==> config.mk <==
export PLATFORM = asap7
export DESIGN_NAME = snake_food_gen_flat
export DESIGN_NICKNAME = d
export VERILOG_FILES = /design/src/rtl/snake_food_gen_pkg.sv /design/src/rtl/snake_food_gen_if.sv /design/src/rtl/snake_lfsr16.sv /design/src/rtl/snake_food_gen.sv /design/src/flat_wrapper.sv
export SDC_FILE = /design/constraint.sdc
export NUM_CORES = 1
export LEC_CHECK = 0
export BUFFER_PORTS_ARGS = -buffer_cell BUFx4_ASAP7_75t_R
export CAP_MARGIN = 0
export CORE_ASPECT_RATIO = 0.5
export CORE_UTILIZATION = 48
export CORNER = WC
export DETAILED_ROUTE_END_ITERATION = 7
export GPL_TIMING_DRIVEN = 0
export PLACE_DENSITY_LB_ADDON = 0.12
export SLEW_MARGIN = 20
export SYNTH_ARGS = -nofsm -noshare
export SYNTH_HDL_FRONTEND = slang
export SYNTH_HIERARCHICAL = 1
export SYNTH_MINIMUM_KEEP_SIZE = 0
export SYNTH_SLANG_ARGS = --single-unit
==> constraint.sdc <==
# times in ps, capacitances in fF
create_clock -name i_clk -period 1900 [get_ports i_clk]
set_input_delay 190 -clock i_clk [delete_from_list [all_inputs] [get_ports i_clk]]
set_output_delay 190 -clock i_clk [all_outputs]
set_load 2 [all_outputs]
==> src/rtl/snake_food_gen_pkg.sv <==
`default_nettype none
// snake_food_gen_pkg: shared constants, FSM encoding and coordinate helpers for the food generator.
// rev 1.0
package snake_food_gen_pkg;

  localparam int          CELL_PX     = 10;
  localparam int          ROW_STRIDE  = 80;
  localparam int          CELL_W      = 14;
  localparam int          PIX_W       = 10;
  localparam int          DEF_COL_MIN = 20;
  localparam int          DEF_COL_MAX = 77;
  localparam int          DEF_ROW_MIN = 9;
  localparam int          DEF_ROW_MAX = 46;
  localparam logic [15:0] DEF_SEED    = 16'hACE1;
  // Taps 16,14,13,11 of the polynomial map to state bits 15,13,12,10.
  localparam logic [15:0] LFSR_TAPS   = 16'hB400;

  typedef enum logic [1:0] {
    ST_GEN  = 2'd0,
    ST_QRY  = 2'd1,
    ST_WAIT = 2'd2,
    ST_HOLD = 2'd3
  } state_t;

  function automatic logic [CELL_W-1:0] cell_index(input logic [6:0] col, input logic [5:0] row);
    return CELL_W'(col) * CELL_W'(ROW_STRIDE) + CELL_W'(row);
  endfunction

  function automatic logic [PIX_W-1:0] pixel_coord(input logic [6:0] idx);
    return PIX_W'(idx) * PIX_W'(CELL_PX) + PIX_W'(5);
  endfunction

endpackage
`default_nettype wire

==> src/rtl/snake_food_gen_if.sv <==
`default_nettype none
// snake_food_gen_if: occupancy query handshake, eaten strobe and food outputs.
// rev 1.0
interface snake_food_gen_if;
  import snake_food_gen_pkg::*;

  logic              query_req;
  logic [CELL_W-1:0] query_cell;
  logic              query_hit;
  logic              eaten;
  logic [PIX_W-1:0]  food_x;
  logic [PIX_W-1:0]  food_y;
  logic [CELL_W-1:0] food_cell;
  logic              food_valid;
  logic [7:0]        attempts;

  modport master (
    output query_req, query_cell, food_x, food_y, food_cell, food_valid, attempts,
    input  query_hit, eaten
  );

  modport slave (
    input  query_req, query_cell, food_x, food_y, food_cell, food_valid, attempts,
    output query_hit, eaten
  );
endinterface
`default_nettype wire

==> src/rtl/snake_lfsr16.sv <==
`default_nettype none
// snake_lfsr16: free-running 16-bit Fibonacci LFSR, seed reloaded on reset.
// rev 1.0
module snake_lfsr16
  import snake_food_gen_pkg::*;
#(
  parameter logic [15:0] SEED = DEF_SEED,
  parameter logic [15:0] TAPS = LFSR_TAPS
) (
  input  logic        i_clk,
  input  logic        i_rst_n,
  output logic [15:0] o_state
);

  logic [15:0] r_state;

  always_ff @(posedge i_clk or negedge i_rst_n) begin
    if (!i_rst_n) r_state <= SEED;
    else          r_state <= {r_state[14:0], ^(r_state & TAPS)};
  end

  assign o_state = r_state;

endmodule
`default_nettype wire

==> src/rtl/snake_food_gen.sv <==
`default_nettype none
// snake_food_gen: proposes LFSR cells, filters by playfield and snake occupancy, holds food until eaten.
// rev 1.0
module snake_food_gen
  import snake_food_gen_pkg::*;
#(
  parameter logic [15:0] SEED    = DEF_SEED,
  parameter int          COL_MIN = DEF_COL_MIN,
  parameter int          COL_MAX = DEF_COL_MAX,
  parameter int          ROW_MIN = DEF_ROW_MIN,
  parameter int          ROW_MAX = DEF_ROW_MAX
) (
  input  logic             i_clk,
  input  logic             i_rst_n,
  snake_food_gen_if.master bus
);

  logic [15:0]       w_lfsr;
  logic [6:0]        w_cand_col;
  logic [5:0]        w_cand_row;
  logic              w_in_range;
  state_t            r_state;
  state_t            w_state_next;
  logic [6:0]        r_col;
  logic [5:0]        r_row;
  logic [PIX_W-1:0]  r_food_x;
  logic [PIX_W-1:0]  r_food_y;
  logic [CELL_W-1:0] r_food_cell;
  logic              r_food_valid;
  logic [7:0]        r_attempts;

  snake_lfsr16 #(.SEED(SEED), .TAPS(LFSR_TAPS)) u_lfsr (
    .i_clk   (i_clk),
    .i_rst_n (i_rst_n),
    .o_state (w_lfsr)
  );

  assign w_cand_col = w_lfsr[6:0];
  assign w_cand_row = w_lfsr[13:8];
  assign w_in_range = (int'(w_cand_col) >= COL_MIN) && (int'(w_cand_col) <= COL_MAX) &&
                      (int'(w_cand_row) >= ROW_MIN) && (int'(w_cand_row) <= ROW_MAX);

  always_ff @(posedge i_clk or negedge i_rst_n) begin
    if (!i_rst_n) r_state <= ST_GEN;
    else          r_state <= w_state_next;
  end

  always_comb begin
    w_state_next = r_state;
    case (r_state)
      ST_GEN:  if (w_in_range) w_state_next = ST_QRY;
      ST_QRY:  w_state_next = ST_WAIT;
      ST_WAIT: w_state_next = bus.query_hit ? ST_GEN : ST_HOLD;
      ST_HOLD: if (bus.eaten) w_state_next = ST_GEN;
      default: w_state_next = ST_GEN;
    endcase
  end

  // Food coordinates only move on a successful WAIT; they persist through regeneration.
  always_ff @(posedge i_clk or negedge i_rst_n) begin
    if (!i_rst_n) begin
      r_col        <= '0;
      r_row        <= '0;
      r_food_x     <= '0;
      r_food_y     <= '0;
      r_food_cell  <= '0;
      r_food_valid <= 1'b0;
      r_attempts   <= '0;
    end else begin
      case (r_state)
        ST_GEN: begin
          if (w_in_range) begin
            r_col <= w_cand_col;
            r_row <= w_cand_row;
          end
        end
        ST_WAIT: begin
          if (bus.query_hit) begin
            if (r_attempts != 8'hFF) r_attempts <= r_attempts + 8'd1;
          end else begin
            r_food_x     <= pixel_coord(r_col);
            r_food_y     <= pixel_coord({1'b0, r_row});
            r_food_cell  <= cell_index(r_col, r_row);
            r_food_valid <= 1'b1;
          end
        end
        ST_HOLD: begin
          if (bus.eaten) begin
            r_food_valid <= 1'b0;
            r_attempts   <= '0;
          end
        end
        default: ;
      endcase
    end
  end

  assign bus.query_req  = (r_state == ST_QRY);
  assign bus.query_cell = cell_index(r_col, r_row);
  assign bus.food_x     = r_food_x;
  assign bus.food_y     = r_food_y;
  assign bus.food_cell  = r_food_cell;
  assign bus.food_valid = r_food_valid;
  assign bus.attempts   = r_attempts;

endmodule
`default_nettype wire

==> src/flat_wrapper.sv <==
// flat-port wrapper written by rule: the top's interface ports become plain ports
module snake_food_gen_flat import snake_food_gen_pkg::*;
#(
  parameter logic [15:0] SEED    = DEF_SEED,
  parameter int          COL_MIN = DEF_COL_MIN,
  parameter int          COL_MAX = DEF_COL_MAX,
  parameter int          ROW_MIN = DEF_ROW_MIN,
  parameter int          ROW_MAX = DEF_ROW_MAX
)
  (i_clk, i_rst_n, bus_query_req, bus_query_cell, bus_food_x, bus_food_y, bus_food_cell, bus_food_valid, bus_attempts, bus_query_hit, bus_eaten);
  snake_food_gen_if bus_i ();
  input  logic i_clk;
  input  logic i_rst_n;
  output wire logic [$bits(bus_i.query_req)-1:0] bus_query_req;
  output wire logic [$bits(bus_i.query_cell)-1:0] bus_query_cell;
  output wire logic [$bits(bus_i.food_x)-1:0] bus_food_x;
  output wire logic [$bits(bus_i.food_y)-1:0] bus_food_y;
  output wire logic [$bits(bus_i.food_cell)-1:0] bus_food_cell;
  output wire logic [$bits(bus_i.food_valid)-1:0] bus_food_valid;
  output wire logic [$bits(bus_i.attempts)-1:0] bus_attempts;
  input wire logic [$bits(bus_i.query_hit)-1:0] bus_query_hit;
  input wire logic [$bits(bus_i.eaten)-1:0] bus_eaten;
  assign bus_query_req = bus_i.query_req;
  assign bus_query_cell = bus_i.query_cell;
  assign bus_food_x = bus_i.food_x;
  assign bus_food_y = bus_i.food_y;
  assign bus_food_cell = bus_i.food_cell;
  assign bus_food_valid = bus_i.food_valid;
  assign bus_attempts = bus_i.attempts;
  assign bus_i.query_hit = bus_query_hit;
  assign bus_i.eaten = bus_eaten;
  snake_food_gen #(.SEED(SEED), .COL_MIN(COL_MIN), .COL_MAX(COL_MAX), .ROW_MIN(ROW_MIN), .ROW_MAX(ROW_MAX)) u_core (.i_clk(i_clk), .i_rst_n(i_rst_n), .bus(bus_i));
endmodule
==> reports/metrics.csv, run 1 <==
metric,value,unit
slew_viol_final,0,
fin_crit,1135,ps
vias,4236,
critPathLaunchType,register,
drc_errors,0,
holdWs,67.2,ps
grt_use_total,7.96,%
drt-initial-drc-count,70,
vias_per_cell,6.43,
preCtsSetupSlack,875,ps
syn_inst,452,
fin_nets,606,
grt_pass1_vias,3799,
required,1710,ps
clock_skew,6.15,ps
cts_tree,built,
path_clk_slew,37,ps
worstReg2RegStart,u_core/r_col[3]$_DFFE_PN0P_,
h-tree-depth,3,
die_height,10.0,um
min_path_type,reg2reg,
holdPathEnd,u_core/u_lfsr/o_state[1]$_DFF_PN0_,
ir_drop,347,uV
hold_buffers,0,
cp-end-kind,primary output,
num_rows,29,
ys_warn_count,34,
max_freq,881,MHz
wire_per_inst,1.76,um
worstPathMaxFanout,10,
drive_above_1_share,35.6,%
post-dp-hpwl,869,um
ant_nets,0,
drtPass1Iterations,3,
port_buffers,61,
relSlewSlack,23.6,%
period_share,59.8,%
start_util,49.4,%
place_congestion,0.551,
synth_area,61.8,sq um
timing.rr.end,u_core/bus.food_cell[12]$_DFFE_PN0P_,
criticalPathCategory,reg2out,
overflow,0,
setup-violations-final,0,
grt_pass1_wl,1830,um
cts_root_buffer,BUFx4,
ios,62,
die_x,18.0,um
routed_wirelength,1160,um
arrival,945,ps
hp-start,u_core/u_lfsr/o_state[0]$_DFF_PN1_,
rrSetupSlack,1014,ps
post-cts-setup-buffers,0,
fin_setup_tns,0,ps
cts_made_buffers,9,
status,completed,
maxCapViolCount,0,
grt_max_degree,29,
cts.path.max_buffers,2,
r2r_cells,11,
rsz0062_at_grt,no,
antenna_cells,0,
dieArea,181,sq um
placeableCoreArea,125,sq um
tightest_slew,245,ps
min_path_cells,1,
clk_latency,92,ps
layout-area-overhead-vs-synth,21.7,%
finalHoldViolCount,0,
clock_sinks,72,
avgSynthCellArea,0.137,sq um
worst_slack,765,ps
power_leakage,1010,nW
fin_total_pwr,50.3,uW
cts_resized,0,
power.density,669,nW/um^2
==> how the worst max path moves through the flow <==
stage | start | slack [ps] | to | cells after the start
floorplan | u_core/r_col[3]$_DFFE_PN0P_ | 984 | bus_query_cell[12] | 10
global placement | u_core/r_col[3]$_DFFE_PN0P_ | 882 | bus_query_cell[12] | 11
detailed placement | u_core/r_col[3]$_DFFE_PN0P_ | 875 | bus_query_cell[12] | 11
CTS | u_core/r_col[3]$_DFFE_PN0P_ | 767 | bus_query_cell[12] | 11
global route | u_core/r_col[3]$_DFFE_PN0P_ | 736 | bus_query_cell[12] | 11
finish | u_core/r_col[3]$_DFFE_PN0P_ | 765 | bus_query_cell[12] | 11
==> registers in the layout, summed over array words and instances, names as in the netlist <==
| signal | flops |
|---|---|
| u_core/r_row | 6 |
| u_core/bus.food_cell | 13 |
| u_core/r_col | 7 |
| u_core/bus.attempts | 8 |
| u_core/bus.food_valid | 1 |
| u_core/bus.food_y | 9 |
| u_core/r_state | 2 |
| u_core/u_lfsr/o_state | 16 |
| u_core/bus.food_x | 10 |
==> metal layers <==
layer,global-route usage [%],routed length (um),up-vias
M6,0,0,0
M3,14.1,502,221
M2,20.4,518,2370
M4,2.97,111,32
M1,-,-,1613
M5,1.77,26,0
M7,0,0,-
==> critical path, stage by stage (launching register included) <==
cell	delay, ps
DFFASRHQNx1	123
BUFx2	74
NOR2x1	37
FAx1	195
OR4x1	90
OR2x2	45
AO21x1	41
AO21x1	45
INVx1	24
FAx1	107
INVx1	27
BUFx4	43
==> metrics by stage <==
step / cells / instance area (sq um) / util [%]
final: 659 / 75.2 / 60.1
after global routing: 659 / 75.2 / 60.1
after CTS: 659 / 75.2 / 60.1
after detailed placement: 643 / 73.4 / 58.7
after global placement: 641 / 72.8 / 58.2
after floorplan: 522 / 64.9 / -
==> layout make-up <==
type / count / area (sq um)
fill: 684 / 50.0
buffer: 33 / 2.86
sequential: 72 / 27.3
inverter: 84 / 3.72
multi-input combinational: 261 / 27.9
timing repair buffer: 63 / 6.87
tie: 72 / 3.15
clock buffer: 11 / 1.30
tap: 58 / 1.69
clock inverter: 5 / 0.467
==> where the power goes <==
part / switching (mW) / internal (mW)
logic: 0.00200 / 0.00118
registers: 0.000164 / 0.0213
clock network: 0.0137 / 0.0110
==> layout by cell type, fill, tap and decap left out, types with 12 or more instances in the layout <==
cell type / n
AND2x2: 18
AO21x1: 38
BUFx2: 26
BUFx4: 70
DFFASRHQNx1: 72
INVx1: 81
NAND2x1: 35
NOR2x1: 25
OA21x2: 28
OR2x2: 14
OR3x1: 14
OR4x1: 12
TIEHIx1: 72
XNOR2x2: 13
XOR2x2: 13
Note: power is estimated with default switching activity, not from simulation.
==> inputs of run 2 (changes only) <==
==> constraint.sdc (replaced) <==
# times in ps, capacitances in fF
create_clock -name i_clk -period 950 [get_ports i_clk]
set_input_delay 95 -clock i_clk [delete_from_list [all_inputs] [get_ports i_clk]]
set_output_delay 95 -clock i_clk [all_outputs]
set_load 2 [all_outputs]
==> run 2 against run 1 <==
  * Total power grew 98%
  * Highest routed layer unchanged
  * Register-to-register slack lost 840 ps
  * Core utilization rose by 0.23 points
  * Flip-flop and latch count stayed put
  * Critical path type unchanged
  * Critical path depth stayed put
==> reports/metrics.csv, run 2 (same netlist as run 1, synthesis figures left out) <==
metric,value,unit
required,855,ps
clock_sinks,72,
power_leakage,1020,nW
critPathLaunchType,register,
cp-end-kind,primary output,
vias_per_cell,6.40,
dr_wl_m3,501,um
fin_total_pwr,99.6,uW
cts_made_buffers,9,
rrSetupSlack,175,ps
final_common_cell,INVx1,
m2_length,511,um
cts.path.max_buffers,2,
largest_reg_flops,16,
worstPathMaxFanout,10,
clk_latency,92,ps
hold_buffers,0,
relSlewSlack,63.6,%
fin_crit,898,ps
drive_above_1_share,36.0,%
setup-violations-final,0,
worstReg2RegStart,u_core/r_col[3]$_DFFE_PN0P_,
vias,4244,
timing.rr.end,u_core/bus.food_cell[12]$_DFFE_PN0P_,
grt_max_degree,29,
path_cells,"BUFx2, NOR2x1, FAx1, OR4x1, OR2x2, AO21x1, AO21x1, INVx1, FAx1, INVx1, BUFx4",
antenna_cells,0,
tightest_slew,116,ps
layout-area-overhead-vs-synth,22.1,%
crit_path_top_delay_cell,FAx1,
grt_pass1_vias,3801,
die_x,18.0,um
finalHoldViolCount,0,
ios,62,
post-dp-hpwl,869,um
min_path_type,in2async,
maxCapViolCount,0,
slew_viol_final,0,
dieArea,181,sq um
fin_setup_tns,0,ps
overflow,0,
drtPass1Iterations,4,
routed-wl-m4,116,um
port_buffers,61,
slowest_delay,108,ps
num_rows,29,
clock_skew,6.10,ps
place_congestion,0.551,
die_height,10.0,um
path_clk_slew,38,ps
start_util,49.4,%
period_share,94.6,%
drc_errors,0,
placeableCoreArea,125,sq um
max_freq,1110,MHz
wire_per_inst,1.74,um
layout_common_cells,"INVx1 (81), DFFASRHQNx1 (72), TIEHIx1 (72)",
r2r_cells,12,
power.density,1320,nW/um^2
drt-initial-drc-count,74,
routed_wirelength,1160,um
fin_nets,610,
criticalPathCategory,reg2out,
ir_drop,690,uV
status,completed,
cts_tree,built,
cts_root_buffer,BUFx4,
grt_pass1_wl,1830,um
grt_use_total,7.97,%
ant_nets,0,
h-tree-depth,3,
rsz0062_at_grt,no,
arrival,803,ps
run 2: cell count changes in the layout (fill, tap and decap cells not counted), sizes merged:
cell and change:
BUF +4
run 2: worst max path at each step:
stage / cells after the start / endpoint / slack (ps) / start
after floorplan: 10 / bus_query_cell[12] / 129 / u_core/r_col[3]$_DFFE_PN0P_
after global placement: 11 / bus_query_cell[12] / 27 / u_core/r_col[3]$_DFFE_PN0P_
after detailed placement: 11 / bus_query_cell[12] / 20 / u_core/r_col[3]$_DFFE_PN0P_
after CTS: 11 / bus_query_cell[12] / 9 / u_core/r_col[3]$_DFFE_PN0P_
after global routing: 11 / bus_query_cell[12] / 24 / u_core/r_col[3]$_DFFE_PN0P_
final: 11 / bus_query_cell[12] / 52 / u_core/r_col[3]$_DFFE_PN0P_
run 2: routing by layer:
metal  global-route usage, %  share of wire [%]  up-vias
M7                         0                  0        -
M6                         0                  0        0
M5                      1.77                2.3        0
M4                      2.97                 10       32
M3                      14.1                 43      237
M2                      20.5                 44     2354
M1                         -                  -     1621
run 2: layout make-up:
| type | count | area (sq um) |
|---|---|---|
| tie cells | 72 | 3.15 |
| repair buffers | 67 | 7.16 |
| inverters | 84 | 3.72 |
| flip-flops and latches | 72 | 27.3 |
| fillers | 689 | 49.7 |
| plain buffers | 33 | 2.86 |
| well taps | 58 | 1.69 |
| clock inverters | 5 | 0.467 |
| clock buffers | 11 | 1.30 |
| multi-input cells | 261 | 27.9 |
run 2: power breakdown:
| group | leakage (nW) | switching, mW | internal, mW |
|---|---|---|---|
| registers | 146 | 0.000329 | 0.0426 |
| logic | 844 | 0.00400 | 0.00235 |
| clock network | 30.2 | 0.0273 | 0.0219 |
| total | 1020 | 0.0317 | 0.0669 |
run 2: worst max-delay path: cells and delay by family, from the launching register on:
| family | cells | cell delay (ps) |
|---|---|---|
| adder cells (fa/ha/maj) | 2 | 210 |
| buffers and inverters | 4 | 158 |
| AND/OR/NAND/NOR | 3 | 156 |
| flip-flops | 1 | 99 |
| AO/OA/AOI/OAI | 2 | 87 |
run 2: stage by stage:
step           hold WS, ps  instances  setup slack [ps]  area, sq um  util (%)
6_report              7.84        663              51.7         75.5      60.3
3_3_place_gp          67.4        641              26.6         72.8      58.2
5_1_grt               3.08        663              23.6         75.5      60.3
4_1_cts               5.05        660              8.90         75.3      60.1
2_1_floorplan         52.2        522               129         64.9         -
3_5_place_dp          68.5        643              19.7         73.4      58.7
run 2: timing repair:
item,in CTS,in global routing
pin swaps,1,1
setup endpoints to repair,2,1
resized for setup,0,0
setup buffers,1,3
==> inputs of run 3 (changes only) <==
--- a/config.mk
+++ b/config.mk
@@ -11,7 +11,6 @@
 export CORE_UTILIZATION = 48
 export CORNER = WC
 export DETAILED_ROUTE_END_ITERATION = 7
-export GPL_TIMING_DRIVEN = 0
 export PLACE_DENSITY_LB_ADDON = 0.12
 export SLEW_MARGIN = 20
 export SYNTH_ARGS = -nofsm -noshare
==> run 3 against run 2 <==
  * Non-clock buffer count down 27
  * Clock-buffer cell count up 2
  * Hold slack better by 26 ps
  * Fmax up 1.1%
  * Via count down 5.0%
  * Largest power group unchanged
  * Routed wire length down 9.4%
  * Register-to-register slack better by 33 ps
==> reports/metrics.csv, run 3 (same netlist as run 1, synthesis figures left out) <==
metric,value,unit
worstPathMaxFanout,10,
grt_pass1_vias,3597,
drtPass1Iterations,3,
setup-violations-final,0,
crit_path_top_delay_cell,DFFASRHQNx1,
maxCapViolCount,0,
ir_drop,547,uV
cts_root_buffer,BUFx4,
place_inst,617,
status,completed,
cts_made_buffers,9,
die_height,10.0,um
grt_pass1_wl,1710,um
grt_use_total,7.34,%
finalHoldViolCount,0,
layout-area-overhead-vs-synth,17.4,%
required,855,ps
largest_reg_flops,16,
post-dp-hpwl,765,um
ant_nets,0,
h-tree-depth,3,
slowest_delay,103,ps
overflow,0,
path_clk_slew,35,ps
tightest_slew,230,ps
clock_sinks,72,
relSlewSlack,28.0,%
cts_tree,built,
drt-initial-drc-count,92,
crit_path_frequent_cell,INVx1,
grt_max_degree,49,
period_share,93.5,%
routed_wirelength,1050,um
cts.path.max_buffers,2,
port_buffers,61,
vias,4030,
drc_errors,0,
min_path_type,in2async,
power.density,1340,nW/um^2
vias_per_cell,6.34,
clk_latency,92,ps
place_congestion,0.541,
die_x,18.0,um
criticalPathCategory,reg2out,
stdcell_count,636,
slew_viol_final,0,
antenna_cells,0,
dieArea,181,sq um
arrival,793,ps
layout_common_cells,"INVx1 (81), DFFASRHQNx1 (72), TIEHIx1 (72)",
clock_skew,6.33,ps
wire_per_inst,1.65,um
final_common_cell,INVx1,
fin_nets,583,
ios,62,
rsz0062_at_grt,no,
placed_area,70.6,sq um
placeableCoreArea,125,sq um
critPathLaunchType,register,
path_cells,"BUFx2, OR2x2, FAx1, INVx1, OR4x1, AO221x1, OA21x2, AO21x1, INVx1, FAx1, INVx1, BUFx4",
drive_above_1_share,33.0,%
cp-end-kind,primary output,
design_area,72.6,sq um
fin_crit,888,ps
power_leakage,940,nW
start_util,49.4,%
max_freq,1130,MHz
fin_setup_tns,0,ps
num_rows,29,
==> run 3: layout make-up <==
class                      instances  area (sq um)
tie                               72          3.15
fill                             707          52.6
timing repair buffer              73          7.13
sequential                        72          27.3
clock buffer                      13          1.44
multi-input combinational        261          27.9
clock inverter                     3         0.292
tap                               58          1.69
inverter                          84          3.72
==> run 3: per-layer routing <==
metal	routed length [um]	GRT usage (%)	vias up	share of wire (%)
M4	100	2.99	28	9.6
M1	-	-	1567	-
M5	20	1.70	0	1.9
M7	0	0	-	0
M2	481	18.8	2256	46
M6	0	0	0	0
M3	444	12.7	179	42
==> run 3: worst paths after layout <==
kind / start / end / slack (ps) / cells after the start
worst min-delay path: i_rst_n / u_core/bus.food_cell[10]$_DFFE_PN0P_ / 34 / 1
worst max-delay path: u_core/r_col[4]$_DFFE_PN0P_ / bus_query_cell[12] / 62 / 12
max in group asynchronous: i_rst_n / u_core/u_lfsr/o_state[11]$_DFF_PN1_ / 679 / 2
worst min register to register: u_core/u_lfsr/o_state[7]$_DFF_PN1_ / u_core/u_lfsr/o_state[8]$_DFF_PN0_ / 65 / 1
worst max register to register: u_core/r_col[4]$_DFFE_PN0P_ / u_core/bus.food_cell[12]$_DFFE_PN0P_ / 208 / 12
min in group i_clk: bus_eaten / u_core/bus.food_valid$_DFFE_PN0P_ / 44 / 3
==> run 3: metrics by stage <==
step | total power [mW] | hold slack (ps) | worst slack [ps] | utilization [%]
2_1_floorplan | 0.0481 | 52.2 | 129 | -
3_3_place_gp | 0.0508 | 68.3 | 131 | 56.4
3_5_place_dp | 0.0508 | 68.7 | 125 | 56.4
4_1_cts | 0.0981 | 33.9 | 19.5 | 57.8
5_1_grt | 0.101 | 31.2 | 20.9 | 58.0
6_report | 0.0973 | 34.0 | 61.8 | 58.0
==> run 3: what timing repair did <==
action / 4_1_cts / 5_1_grt
gates resized for setup: 0 / 0
endpoints found under the setup margin: 0 / 1
setup buffers: 0 / 3
hold endpoints to repair: 0 / 0
hold buffers: 0 / 0
==> run 3: power breakdown <==
group          switching (mW)  internal, mW
clock                  0.0252        0.0226
combinational         0.00390       0.00171
sequential           0.000318        0.0427
==> run 3: worst max-delay path: cells and delay by family (launching register included) <==
family	cells	cell delay, ps
buffers and inverters	5	194
and+or+nand+nor	2	118
adders and majority gates	2	159
AOI/OAI and AO/OA	3	126
DFF	1	103
